[config.mk]
export PLATFORM = asap7
export DESIGN_NAME = pma_rx_deserializer
export DESIGN_NICKNAME = d
export VERILOG_FILES = /design/src/rtl/pma_rx_deserializer.sv
export SDC_FILE = /design/constraint.sdc
export NUM_CORES = 1
export LEC_CHECK = 0
export BUFFER_PORTS_ARGS = -buffer_cell BUFx2_ASAP7_75t_R
export CAP_MARGIN = 20
export CORE_MARGIN = 1.5
export CORE_UTILIZATION = 57
export CORNER = BC
export DETAILED_ROUTE_END_ITERATION = 8
export GPL_TIMING_DRIVEN = 0
export MAX_ROUTING_LAYER = M5
export PLACE_DENSITY = 0.86
export SLEW_MARGIN = 20
export SYNTH_ARGS = -nofsm -noshare
export SYNTH_HDL_FRONTEND = slang
export SYNTH_SLANG_ARGS = --single-unit
[constraint.sdc]
# times in ps, capacitances in fF
create_clock -name Bit_Rate_Clk -period 220 [get_ports Bit_Rate_Clk]
set_clock_uncertainty 15 [all_clocks]
set_input_delay 22 -clock Bit_Rate_Clk [delete_from_list [all_inputs] [get_ports Bit_Rate_Clk]]
set_output_delay 22 -clock Bit_Rate_Clk [all_outputs]
set_load 5 [all_outputs]
[src/rtl/pma_rx_deserializer.sv]
// Serial-to-parallel receive stage: rebuilds DATA_WIDTH-bit words aligned on K28.5 commas.
// Optional feature macro RX_COMMA_FLAG_EN adds Comma_Det, flagging emitted comma words.
module pma_rx_deserializer #(
  parameter int unsigned DATA_WIDTH = 10,
  parameter logic [6:0]  COMMA_P    = 7'h7C,
  parameter logic [6:0]  COMMA_N    = 7'h03,
  parameter int unsigned ERR_THR    = 4
) (
  input  logic                  Bit_Rate_Clk,
  input  logic                  Rst,
  input  logic                  Serial_In,
  output logic [DATA_WIDTH-1:0] Data_Out,
  output logic                  Data_Valid,
`ifdef RX_COMMA_FLAG_EN
  output logic                  Comma_Det,
`endif
  output logic                  Sync_Lock
);

  localparam int unsigned     CntW    = (DATA_WIDTH > 1) ? $clog2(DATA_WIDTH) : 1;
  localparam int unsigned     ErrW    = (ERR_THR > 1) ? $clog2(ERR_THR + 1) : 1;
  localparam logic [CntW-1:0] LastBit = CntW'(DATA_WIDTH - 1);
  localparam logic [ErrW-1:0] ErrLast = ErrW'(ERR_THR - 1);

  typedef enum logic [1:0] {StHunt, StSync, StLocked} state_e;

  state_e                state_q;
  logic [DATA_WIDTH-1:0] window_q;
  logic [CntW-1:0]       bit_cnt_q;
  logic [ErrW-1:0]       err_cnt_q;

  logic comma;
  logic boundary;
  logic emit;
  logic realign;

  // Oldest received bit sits at window_q[0], so [6:0] holds the first seven bits of a symbol.
  always_comb begin
    comma    = (window_q[6:0] == COMMA_P) || (window_q[6:0] == COMMA_N);
    boundary = (bit_cnt_q == LastBit);
    emit     = 1'b0;
    realign  = 1'b0;
    unique case (state_q)
      StHunt: begin
        emit    = comma;
        realign = comma;
      end
      StSync: begin
        realign = comma && !boundary;
        emit    = realign || boundary;
      end
      StLocked: emit = boundary;
      default: ;
    endcase
  end

  always_ff @(posedge Bit_Rate_Clk) begin
    if (Rst) begin
      window_q   <= '0;
      bit_cnt_q  <= '0;
      err_cnt_q  <= '0;
      state_q    <= StHunt;
      Data_Out   <= '0;
      Data_Valid <= 1'b0;
      Sync_Lock  <= 1'b0;
`ifdef RX_COMMA_FLAG_EN
      Comma_Det  <= 1'b0;
`endif
    end else begin
      window_q   <= {Serial_In, window_q[DATA_WIDTH-1:1]};
      bit_cnt_q  <= (realign || boundary) ? '0 : bit_cnt_q + 1'b1;
      Data_Valid <= emit;
      if (emit) begin
        Data_Out <= window_q;
      end
`ifdef RX_COMMA_FLAG_EN
      Comma_Det  <= emit && comma;
`endif
      unique case (state_q)
        StHunt: begin
          if (comma) begin
            state_q <= StSync;
          end
        end
        StSync: begin
          if (comma && boundary) begin
            state_q   <= StLocked;
            Sync_Lock <= 1'b1;
            err_cnt_q <= '0;
          end
        end
        StLocked: begin
          // Off-boundary commas only count errors; alignment is never moved while locked.
          if (comma) begin
            if (boundary) begin
              err_cnt_q <= '0;
            end else if (err_cnt_q == ErrLast) begin
              state_q   <= StHunt;
              Sync_Lock <= 1'b0;
              err_cnt_q <= '0;
            end else begin
              err_cnt_q <= err_cnt_q + 1'b1;
            end
          end
        end
        default: begin
          state_q   <= StHunt;
          Sync_Lock <= 1'b0;
        end
      endcase
    end
  end

endmodule

Yosys cells after proc, flatten, opt, wreduce, memory -nomap -nowiden
Cells that the tools add are included.
Storage, ports and cells
  bits in read-only memories: 0
  output and inout port bits: 12
  register bits: 31
  logic and storage cells: 51
  bits of input ports: 3
  memories: 0
  latch bits: 0
  memory bits (writable): 0
Operators by class
  multipliers: 0
  equality and inequality tests: 11
  div/mod/pow operators: 0
  bitwise logic cells: 1
  reduce and logical (&&, ||, !) cells: 12
  $lt $le $gt $ge: 0
  add/subtract/negate cells: 2
  shift operators: 0
  mux-type cells: 18
Operators by type and width (number)
  two-way mux 3 bit: 4
  two-way mux 2 bit: 5
  inequality test 2 bit (second input constant): 5
  AND reduction 5 bit: 2
  equality test 7 x 2 -> 1 bit (second input constant): 1
  equality test 7 bit (second input constant): 1
  one-hot mux 1 bit (3 select lines): 2
  one-hot mux 2 bit (3 select lines): 1
  one-hot mux 3 bit (2 select lines): 1
  adder 4 x 1 -> 4 bit (second input constant): 1
  equality test 4 bit (second input constant): 1
  two-way mux 1 bit: 4
  adder 3 x 1 -> 3 bit (second input constant): 1
  equality test 3 x 2 -> 1 bit (second input constant): 1
  logical OR 1 bit: 3
  AND reduction 3 bit: 1
  equality test 2 x 1 -> 1 bit (second input constant): 1
  equality test 2 bit (second input constant): 1
  logical AND 1 bit: 2
  logical NOT 2 bit: 1
  one-hot mux 1 bit (2 select lines): 1
  nonzero test 2 bit: 1
  OR reduction 2 bit: 1
  logical NOT 1 bit: 1
  inverter 1 bit: 1

Depth between registers and ports, before layout
Gate-level depths: netlist of run 1.
  depth after elaboration: 6
  depth in mapped cells: 7

Worst setup path after synthesis of run 1
No wires, ideal clock.
  kind: register to register
  start: register window_q[4]
  end: register Data_Out[1]
  setup slack: 15.4 ps
  arrival: 174.6 ps
  period minus slack after synthesis: 204.6 ps
  path buffers: 2
  cell stages (with the launch flop): 8
  cell sequence: DFFHQNx1 -> OR2x2 -> OR5x1 -> AO32x1 -> BUFx6f -> BUFx12f -> OAI21x1 -> OA21x2
Between the ends
  word-level cells in the longest chain between the ends: 5
Ends and longest elaborated chain
  from (decl): line 28  | logic [DATA_WIDTH-1:0] window_q;
  from (signal assigned): line 70  | window_q <= {Serial_In, window_q[DATA_WIDTH-1:1]};
  equality test 7 bit / equality test 7 x 2 -> 1 bit (equally long branches): line 39  | comma = (window_q[6:0] == COMMA_P) || (window_q[6:0] == COMMA_N);
  logical OR 1 bit *: line 39
  logical AND 1 bit: line 49  | realign = comma && !boundary;
  logical OR 1 bit: line 50  | emit = realign || boundary;
  one-hot mux 1 bit (3 select lines) *: line 43  | unique case (state_q)
  to (signal assigned): line 74  | Data_Out <= window_q;
  to (decl): line 12  | output logic [DATA_WIDTH-1:0] Data_Out,
Mark *: on every way between the ends. The rest lies on a longest branch, timed or not.
A chain may end at the register's enable or synchronous reset.

Worst setup path in the final report of run 1
  start: register window_q[4]
  end: register Data_Out[6]
Same word-level chain as after synthesis.

==> run_results.csv, run 1 <==
group,metric,value,unit
run_status,status,"finished clean",
synth,yosysSeqAreaShare,47.1,%
final_layout,finalNetCount,168,
synth,synth_area,19.2,um^2
clock_tree,cts_resized,0,
global_route,grt_max_degree,11,
detailed_routing,antenna_left,0,
global_route,use_m2,9.92,%
detailed_routing,detail_route.wl_per_cell,1.40,um
setup_path,worstSetupEndpoint,"Data_Out[6]",
synth,ys_types,26,
global_route,use_m4,2.66,%
clock_tree,postCtsHoldBufs,4,
detailed_routing,drtIter0Drc,5,
clock_tree,h-tree-depth,2,
clock_tree,cts_setup_buffers,0,
setup_path,r2r-end,"Data_Out[6]",
timing,fin_crit_sh,96.1,%
synth,synth_xor_area_share,1.67,%
clock_tree,cts_tree,"done",
synth,syn_inst,141,
placement,gp_congestion,0.556,
final_layout,final_common_cell,"DFFHQNx1",
placement,dpl.hpwl,221,um
clock_tree,clock_sinks,31,
setup_path,crit_arrival,227,ps
final_layout,final_util,69.2,%
detailed_routing,wirelength,292,um
setup_path,r2r_setup_slack,9,ps
synth,synth.avg_cell_area,0.136,um^2
detailed_routing,detail_route.first_pass.iterations,4,
timing,rsz0062_at_grt,"no",
timing,setup_viol,0,
synth,synth_seq_cells,31,
placement,placed_cell_area,21.4,um^2
min_path,hold_path_class,"input pin to flop",
setup_path,end_kind,"flop",
final_layout,final_area,22.7,um^2
timing,hold_violations,0,
floorplan,num_rows,21,
flow_run,max-cap-violations,0,
synth,yosys_warnings,1,
clock_tree,max-clock-path-buffers,2,
clock_tree,numCtsBuffers,5,
floorplan,design.core.area,32.8,um^2
timing,maxSlewViolCount,0,
setup_path,reg2reg_from,"window_q[4]",
final_layout,final_layout_size_suffix_gt1_share,38.0,%
setup_path,crit_path_start,"window_q[4]",
setup_path,crit_path_max_fanout,10,
synth,yosys.area_share.simple,21.1,%
timing,relSlewSlack,86.4,%
final_layout,areaGrowthSynthToFinish,18.2,%
setup_path,criticalPathCategory,"flop to flop",
detailed_routing,drc,0,
floorplan,io-pin-count,15,
setup_path,reg2regPathDepth,7,
floorplan,die_w,8.80,um
power_and_ir_drop,ir_drop,16800,uV
global_route,grt_busiest_layer,"M3",
timing,max_freq,4730,MHz
final_layout,layout_common_cells,"31 x DFFHQNx1, 26 x BUFx2, 22 x INVx1, 14 x NOR2x1, 11 x OA21x2",
synth,synth_adder_area_share,0,%
final_layout,nFillCells,170,
power_and_ir_drop,powerDensity,18600,nW/um^2
clock_tree,clk_pin_slew,23,ps
floorplan,dieHeight,8.80,um
detailed_routing,dr_total_vias,1209,
clock_tree,cts_root_buf,"BUFx2",
synth,synth_nets,144,
global_route,grt_use_total,6.54,%
setup_path,required,235,ps
global_route,first_global_vias,1179,
placement,io_buffers,13,
global_route,gr-total-overflow,0,
synth,synth-compound-area-share,20.8,%
final_layout,n_antenna_cell,0,
power_and_ir_drop,power.total,0.423,mW
synth,synth_comb_area_leader,"simple AND/OR/NAND/NOR gates",
timing,finalCriticalPeriod,211,ps
detailed_routing,via_per_inst,5.81,
global_route,m3_usage,10.5,%
power_and_ir_drop,p_leak,14.9,nW
clock_tree,clock_latency,38,ps
global_route,grt_first_pass_wirelength,497,um
floorplan,initial_utilization,58.6,%
timing,worstMarginPinSlew,43.6,ps
setup_path,startpoint_type,"flop",
timing,setup_tns,0,ps
floorplan,fp.dieArea,77.5,um^2
-- worst min path at each step --
stage	from	slack [ps]	endpoint	cells past startpoint
finish	Serial_In	2	window_q[9]	4
global route	Serial_In	1	window_q[9]	4
CTS	Serial_In	2	window_q[9]	4
detailed placement	window_q[8]	20	window_q[7]	1
global placement	window_q[7]	20	window_q[6]	1
floorplan	Serial_In	9	window_q[9]	1
-- sequential cells by signal, indices dropped and copies added, names as in the netlist --
signal,cells
Data_Out,10
state_q,2
bit_cnt_q,4
Sync_Lock,1
Data_Valid,1
window_q,10
err_cnt_q,3
-- cell type report --
cell class / count / area (um^2) / share of cell area, %
buffer: 7 / 0.816 / 3.60
multi-input combinational: 81 / 8.37 / 36.9
timing repair buffer: 17 / 1.24 / 5.46
clock buffer: 8 / 1.04 / 4.56
inverter: 22 / 0.962 / 4.24
sequential: 31 / 9.04 / 39.8
tap: 42 / 1.22 / 5.40
-- cell usage after synthesis (all sizes together) --
| library cell | number | area share [%] |
|---|---|---|
| AND3 | 4 | 1.8 |
| OR3 | 2 | 0.91 |
| BUF | 7 | 4.3 |
| OA211 | 4 | 2.4 |
| NOR3 | 1 | 0.84 |
| DFFHQN | 31 | 47 |
| OAI21 | 10 | 6.1 |
| NOR2 | 14 | 6.4 |
| XOR2 | 2 | 1.7 |
| AOI21 | 1 | 0.61 |
| AO221 | 1 | 0.76 |
| OA31 | 1 | 1.1 |
| OA22 | 1 | 0.76 |
| AO32 | 3 | 1.8 |
| OR2 | 5 | 2.3 |
| OA21 | 11 | 5.9 |
| AO21 | 3 | 1.4 |
| OR5 | 3 | 1.8 |
| AND5 | 1 | 0.61 |
| NAND2 | 6 | 2.7 |
| AND2 | 7 | 3.2 |
| INV | 22 | 5.0 |
| OR4 | 1 | 0.53 |
-- power by group --
group	internal [mW]	total, mW	switching (mW)
clock network	0.112	0.189	0.0762
logic	0.00752	0.0161	0.00859
registers	0.214	0.218	0.00412
-- worst max-delay path, cell delays in order (launching register included) --
cell	delay (ps)
DFFHQNx1	47
OR2x2	21
OR5x1	38
AO32x1	26
BUFx6f	15
BUFx12f	15
OAI21x1	7
OA21x2	17
-- logic make-up after synthesis --
| kind of cell | Yosys count |
|---|---|
| XOR/XNOR | 2 |
| AND/OR/NAND/NOR | 44 |
| flip-flops | 31 |
| buffers and inverters | 29 |
| AO/OA/AOI/OAI | 35 |
-- routing by layer --
metal  up-vias  routed length, um  share of wire (%)
M4          10                 22                7.5
M5           0                  6                2.1
M2         635                110                 38
M1         511                  -                  -
M6           0                  0                  0
M7           -                  0                  0
M3          53                152                 52
-- stage by stage --
stage | instances | setup WS (ps) | hold slack [ps]
3_3_place_gp | 196 | 9.00 | 19.8
5_1_grt | 208 | 4.25 | 1.48
4_1_cts | 208 | 9.83 | 1.82
2_1_floorplan | 141 | 15.4 | 9.15
6_report | 208 | 8.56 | 2.33
3_5_place_dp | 196 | 8.06 | 19.9
Note: power is estimated with default switching activity, not from simulation.
==> run 2: changes to the inputs <==
--- a/config.mk
+++ b/config.mk
@@ -13,7 +13,7 @@
 export DETAILED_ROUTE_END_ITERATION = 8
 export GPL_TIMING_DRIVEN = 0
 export MAX_ROUTING_LAYER = M5
-export PLACE_DENSITY = 0.86
+export PLACE_DENSITY = 0.78
 export SLEW_MARGIN = 20
 export SYNTH_ARGS = -nofsm -noshare
 export SYNTH_HDL_FRONTEND = slang
==> run 2 against run 1 <==
Non-clock buffer count unchanged. Cell area down 1.4%. Routed wire length down 3.1%. Sequential share of layout area up 0.57 points. Via count down 1.2%. Die area unchanged. Largest cell class unchanged. Largest power group unchanged.
==> run_results.csv, run 2 (synthesized netlist as in run 1, its figures left out) <==
group,metric,value,unit
timing,fin_crit_sh,96.7,%
setup_path,end_kind,"flop",
min_path,min_from,"Rst",
floorplan,design.core.area,32.8,um^2
detailed_routing,wirelength,283,um
final_layout,layout_common_cells,"31 x DFFHQNx1, 26 x BUFx2, 22 x INVx1, 14 x NOR2x1, 11 x OA21x2",
clock_tree,clk_pin_slew,21,ps
timing,setup_viol,0,
timing,max_freq,4700,MHz
timing,rsz0062_at_grt,"no",
setup_path,r2r_setup_slack,7,ps
timing,worstMarginPinSlew,43.7,ps
final_layout,final_area,22.4,um^2
global_route,gr-total-overflow,0,
setup_path,required,235,ps
global_route,grt_use_total,6.28,%
power_and_ir_drop,powerDensity,16900,nW/um^2
placement,io_buffers,13,
floorplan,io-pin-count,15,
clock_tree,numCtsBuffers,5,
final_layout,final_common_cell,"DFFHQNx1",
timing,finalCriticalPeriod,213,ps
setup_path,crit_path_max_fanout,10,
floorplan,num_rows,21,
setup_path,slowest_stage,"DFFHQNx1",
timing,setup_tns,0,ps
global_route,grt_max_degree,11,
clock_tree,cts_root_buf,"BUFx2",
run_status,status,"finished clean",
final_layout,final_util,68.3,%
detailed_routing,antenna_left,0,
clock_tree,clock_sinks,31,
final_layout,top_regs,"Data_Out: 10 flops, window_q: 10 flops, bit_cnt_q: 4 flops",
clock_tree,max-clock-path-buffers,2,
power_and_ir_drop,ir_drop,9850,uV
global_route,first_global_vias,1164,
timing,whs,3.55,ps
floorplan,fp.dieArea,77.5,um^2
min_path,hold_path_class,"input pin to flop",
timing,hold_violations,0,
floorplan,initial_utilization,58.6,%
setup_path,max_stage_delay,48,ps
clock_tree,cts_setup_buffers,0,
placement,placed_cell_area,21.4,um^2
timing,relSlewSlack,86.3,%
final_layout,areaGrowthSynthToFinish,16.6,%
setup_path,criticalPathCategory,"flop to flop",
detailed_routing,drtIter0Drc,20,
clock_tree,clock_latency,37,ps
final_layout,n_antenna_cell,0,
flow_run,max-cap-violations,0,
setup_path,startpoint_type,"flop",
detailed_routing,detail_route.wl_per_cell,1.37,um
detailed_routing,drc,0,
floorplan,die_w,8.80,um
setup_path,crit_path_start,"window_q[4]",
detailed_routing,via_per_inst,5.77,
final_layout,nFillCells,162,
floorplan,dieHeight,8.80,um
detailed_routing,dr_total_vias,1194,
placement,dpl.hpwl,212,um
final_layout,finalNetCount,168,
final_layout,final_layout_size_suffix_gt1_share,37.6,%
global_route,grt_first_pass_wirelength,477,um
clock_tree,cts_tree,"done",
placement,gp_congestion,0.546,
setup_path,reg2reg_from,"window_q[4]",
timing,maxSlewViolCount,0,
setup_path,crit_arrival,228,ps
setup_path,crit_chain,"OR2x2 > OR5x1 > AO32x1 > BUFx6f > BUFx12f > OAI21x1 > OA21x2",
power_and_ir_drop,p_leak,14.6,nW
detailed_routing,detail_route.first_pass.iterations,2,
clock_tree,h-tree-depth,2,
run 2: cell types whose count changed in the layout (fill, tap and decap cells not counted):
cell and delta:
BUFx12 +1, BUFx24 -1, BUFx4f -1
run 2: per-stage QoR:
stage	power, mW	instances	setup WS (ps)
after floorplan	0.239	141	15.4
after global placement	0.241	196	7.08
after detailed placement	0.241	196	6.49
after CTS	0.378	207	7.87
after global routing	0.384	207	2.83
final	0.377	207	7.25
run 2: report_power, final:
part / leakage, nW / switching, mW / internal, mW
combinational: 8.98 / 0.00859 / 0.00752
sequential: 5.09 / 0.00401 / 0.214
clock: 0.533 / 0.0709 / 0.0720
total: 14.6 / 0.0835 / 0.294
run 2: final cells by class:
| type | count | area (um^2) | share of cell area [%] |
|---|---|---|---|
| flip-flops and latches | 31 | 9.04 | 40.4 |
| plain buffers | 7 | 0.816 | 3.65 |
| inverters | 22 | 0.962 | 4.30 |
| repair buffers | 17 | 1.24 | 5.54 |
| clock buffers | 7 | 0.714 | 3.19 |
| multi-input cells | 81 | 8.37 | 37.4 |
| well taps | 42 | 1.22 | 5.48 |
run 2: worst max-delay path: cells and delay by family, from the launching register on:
kind,cells,cell delay (ps)
AO/OA/AOI/OAI,3,50
AND/OR/NAND/NOR,2,60
buffers and inverters,2,30
flip-flops,1,48
run 2: final timing paths:
kind                       to  cells past startpoint
setup / recovery  Data_Out[9]                      7
setup reg to reg  Data_Out[9]                      7
hold reg to reg   window_q[8]                      1
hold / removal    window_q[8]                      4
run 2: repair_timing:
item | CTS | global route
gates resized for setup | 0 | 0
endpoints found under the hold margin | 5 | 0
hold buffers | 4 | 0
run 2: layer usage:
metal  global-route usage, %  routed length (um)
M2                      10.2                 115
M3                      9.55                 139
M4                      2.39                  22
M5                      1.31                   6
M6                         -                   0
M7                         -                   0
==> run 3: changes to the inputs <==
--- a/config.mk
+++ b/config.mk
@@ -8,12 +8,12 @@
 export BUFFER_PORTS_ARGS = -buffer_cell BUFx2_ASAP7_75t_R
 export CAP_MARGIN = 20
 export CORE_MARGIN = 1.5
-export CORE_UTILIZATION = 57
+export CORE_UTILIZATION = 55
 export CORNER = BC
 export DETAILED_ROUTE_END_ITERATION = 8
 export GPL_TIMING_DRIVEN = 0
 export MAX_ROUTING_LAYER = M5
-export PLACE_DENSITY = 0.78
+export PLACE_DENSITY = 0.76
 export SLEW_MARGIN = 20
 export SYNTH_ARGS = -nofsm -noshare
 export SYNTH_HDL_FRONTEND = slang
==> run 3 against run 2 <==
Count of clock-buffer cells in the layout is the same. Fmax shrank 0.27%. First-iteration DRC count shrank 10%. Register-to-register slack is essentially flat. Routed wire length grew 5.7%. Largest cell class unchanged. Largest power group unchanged.
==> run_results.csv, run 3 (synthesized netlist as in run 1, its figures left out) <==
group,metric,value,unit
run_status,status,"finished clean",
floorplan,dieHeight,8.91,um
timing,fin_crit_sh,97.0,%
global_route,m3_usage,10.3,%
final_layout,final_common_cell,"DFFHQNx1",
min_path,whs_endpoint,"window_q[9]",
power_and_ir_drop,powerDensity,17100,nW/um^2
setup_path,criticalPathCategory,"flop to flop",
detailed_routing,detail_route.wl_per_cell,1.44,um
floorplan,io-pin-count,15,
clock_tree,cts_root_buf,"BUFx2",
timing,finalCriticalPeriod,213,ps
placement,place_ws,8.19,ps
detailed_routing,drtIter0Drc,18,
clock_tree,numCtsBuffers,5,
setup_path,required,235,ps
detailed_routing,via_per_inst,5.67,
floorplan,initial_utilization,57.5,%
setup_path,crit_chain,"OR2x2 > OR5x1 > AO32x1 > BUFx6f > BUFx12f > OAI21x1 > OA21x2",
global_route,grt_max_degree,11,
timing,max_freq,4690,MHz
clock_tree,clock_latency,38,ps
timing,setup_viol,0,
final_layout,areaGrowthSynthToFinish,16.9,%
setup_path,crit_path_max_fanout,10,
final_layout,finalNetCount,168,
timing,relSlewSlack,86.1,%
setup_path,max_stage_delay,48,ps
setup_path,path_depth,7,
timing,rsz0062_at_grt,"no",
setup_path,reg2reg_from,"window_q[4]",
setup_path,r2r-end,"Data_Out[9]",
power_and_ir_drop,p_leak,14.7,nW
setup_path,end_kind,"flop",
setup_path,cp.buffers_inverters,2,
clock_tree,h-tree-depth,2,
timing,setup_ws,6.68,ps
timing,setup_tns,0,ps
min_path,hold_path_class,"input pin to flop",
setup_path,cp_top_family,"simple AND/OR/NAND/NOR gates",
power_and_ir_drop,ir_drop,8330,uV
global_route,use_m4,2.71,%
timing,hold_violations,0,
clock_tree,cts_tree,"done",
clock_tree,clock_sinks,31,
detailed_routing,wirelength,299,um
global_route,first_global_vias,1197,
placement,dpl.hpwl,223,um
final_layout,final_layout_size_suffix_gt1_share,38.0,%
timing,maxSlewViolCount,0,
final_layout,layout_common_cells,"31 x DFFHQNx1, 26 x BUFx2, 22 x INVx1, 14 x NOR2x1, 11 x OA21x2",
setup_path,crit_arrival,228,ps
setup_path,startpoint_type,"flop",
clock_tree,max-clock-path-buffers,2,
setup_path,r2r_setup_slack,7,ps
global_route,gr-total-overflow,0,
floorplan,fp.dieArea,79.3,um^2
detailed_routing,dr_total_vias,1180,
setup_path,reg2regPathDepth,7,
clock_tree,cts_resized,0,
flow_run,max-cap-violations,0,
clock_tree,clk_pin_slew,23,ps
placement,gp_congestion,0.538,
detailed_routing,antenna_left,0,
timing,worstMarginPinSlew,44.4,ps
placement,io_buffers,13,
final_layout,top_regs,"Data_Out: 10 flops, window_q: 10 flops, bit_cnt_q: 4 flops",
floorplan,num_rows,21,
clock_tree,postCtsHoldBufs,4,
setup_path,slowest_stage,"DFFHQNx1",
min_path,min_from,"Serial_In",
global_route,grt_use_total,6.83,%
floorplan,die_w,8.91,um
detailed_routing,detail_route.first_pass.iterations,3,
global_route,grt_first_pass_wirelength,520,um
global_route,use_m2,10.9,%
clock_tree,cts_setup_buffers,0,
detailed_routing,drc,0,
min_path,min_path_cells,4,
floorplan,design.core.area,33.4,um^2
global_route,grt_busiest_layer,"M2",
final_layout,n_antenna_cell,0,
-- run 3: cell count changes in the layout (fill, tap and decap cells not counted), sizes merged --
| cell | previous run | this run |
|---|---|---|
| INV | 22 | 23 |
-- run 3: layout make-up --
class                      instances  area, um^2
sequential                        31        9.04
timing repair buffer              17        1.24
multi-input combinational         81        8.37
inverter                          22       0.962
clock inverter                     1      0.0729
clock buffer                       7       0.714
buffer                             7       0.816
fill                             192        10.9
tap                               42        1.22
-- run 3: metal layers --
metal	wire [um]	share of wire [%]
M2	121	40
M3	145	48
M4	24	8.0
M5	8	2.7
M6	0	0
M7	0	0
-- run 3: through the flow --
stage	power [mW]	std cells	utilization [%]	hold WS, ps	instance area, um^2
floorplan	0.239	141	-	9.15	19.2
global placement	0.241	196	64.0	19.3	21.4
detailed placement	0.241	196	64.0	20.2	21.4
CTS	0.386	208	67.2	2.45	22.4
global route	0.394	208	67.2	1.69	22.4
finish	0.385	208	67.2	4.00	22.4
-- run 3: how the worst max path moves through the flow --
stage	start	to
5_1_grt	window_q[4]	Data_Out[9]
2_1_floorplan	window_q[4]	Data_Out[1]
3_3_place_gp	window_q[4]	Data_Out[8]
3_5_place_dp	window_q[4]	Data_Out[8]
6_report	window_q[4]	Data_Out[9]
4_1_cts	window_q[4]	Data_Out[8]
-- run 3: tightest hold or removal path, cell delays in order --
cell    delay, ps
BUFx2          10
BUFx2          12
BUFx2          12
AND2x2         13
-- run 3: power breakdown --
| part | total (mW) | internal (mW) | switching (mW) |
|---|---|---|---|
| Clock | 0.150 | 0.0744 | 0.0759 |
| Combinational | 0.0162 | 0.00752 | 0.00863 |
| Sequential | 0.218 | 0.214 | 0.00410 |
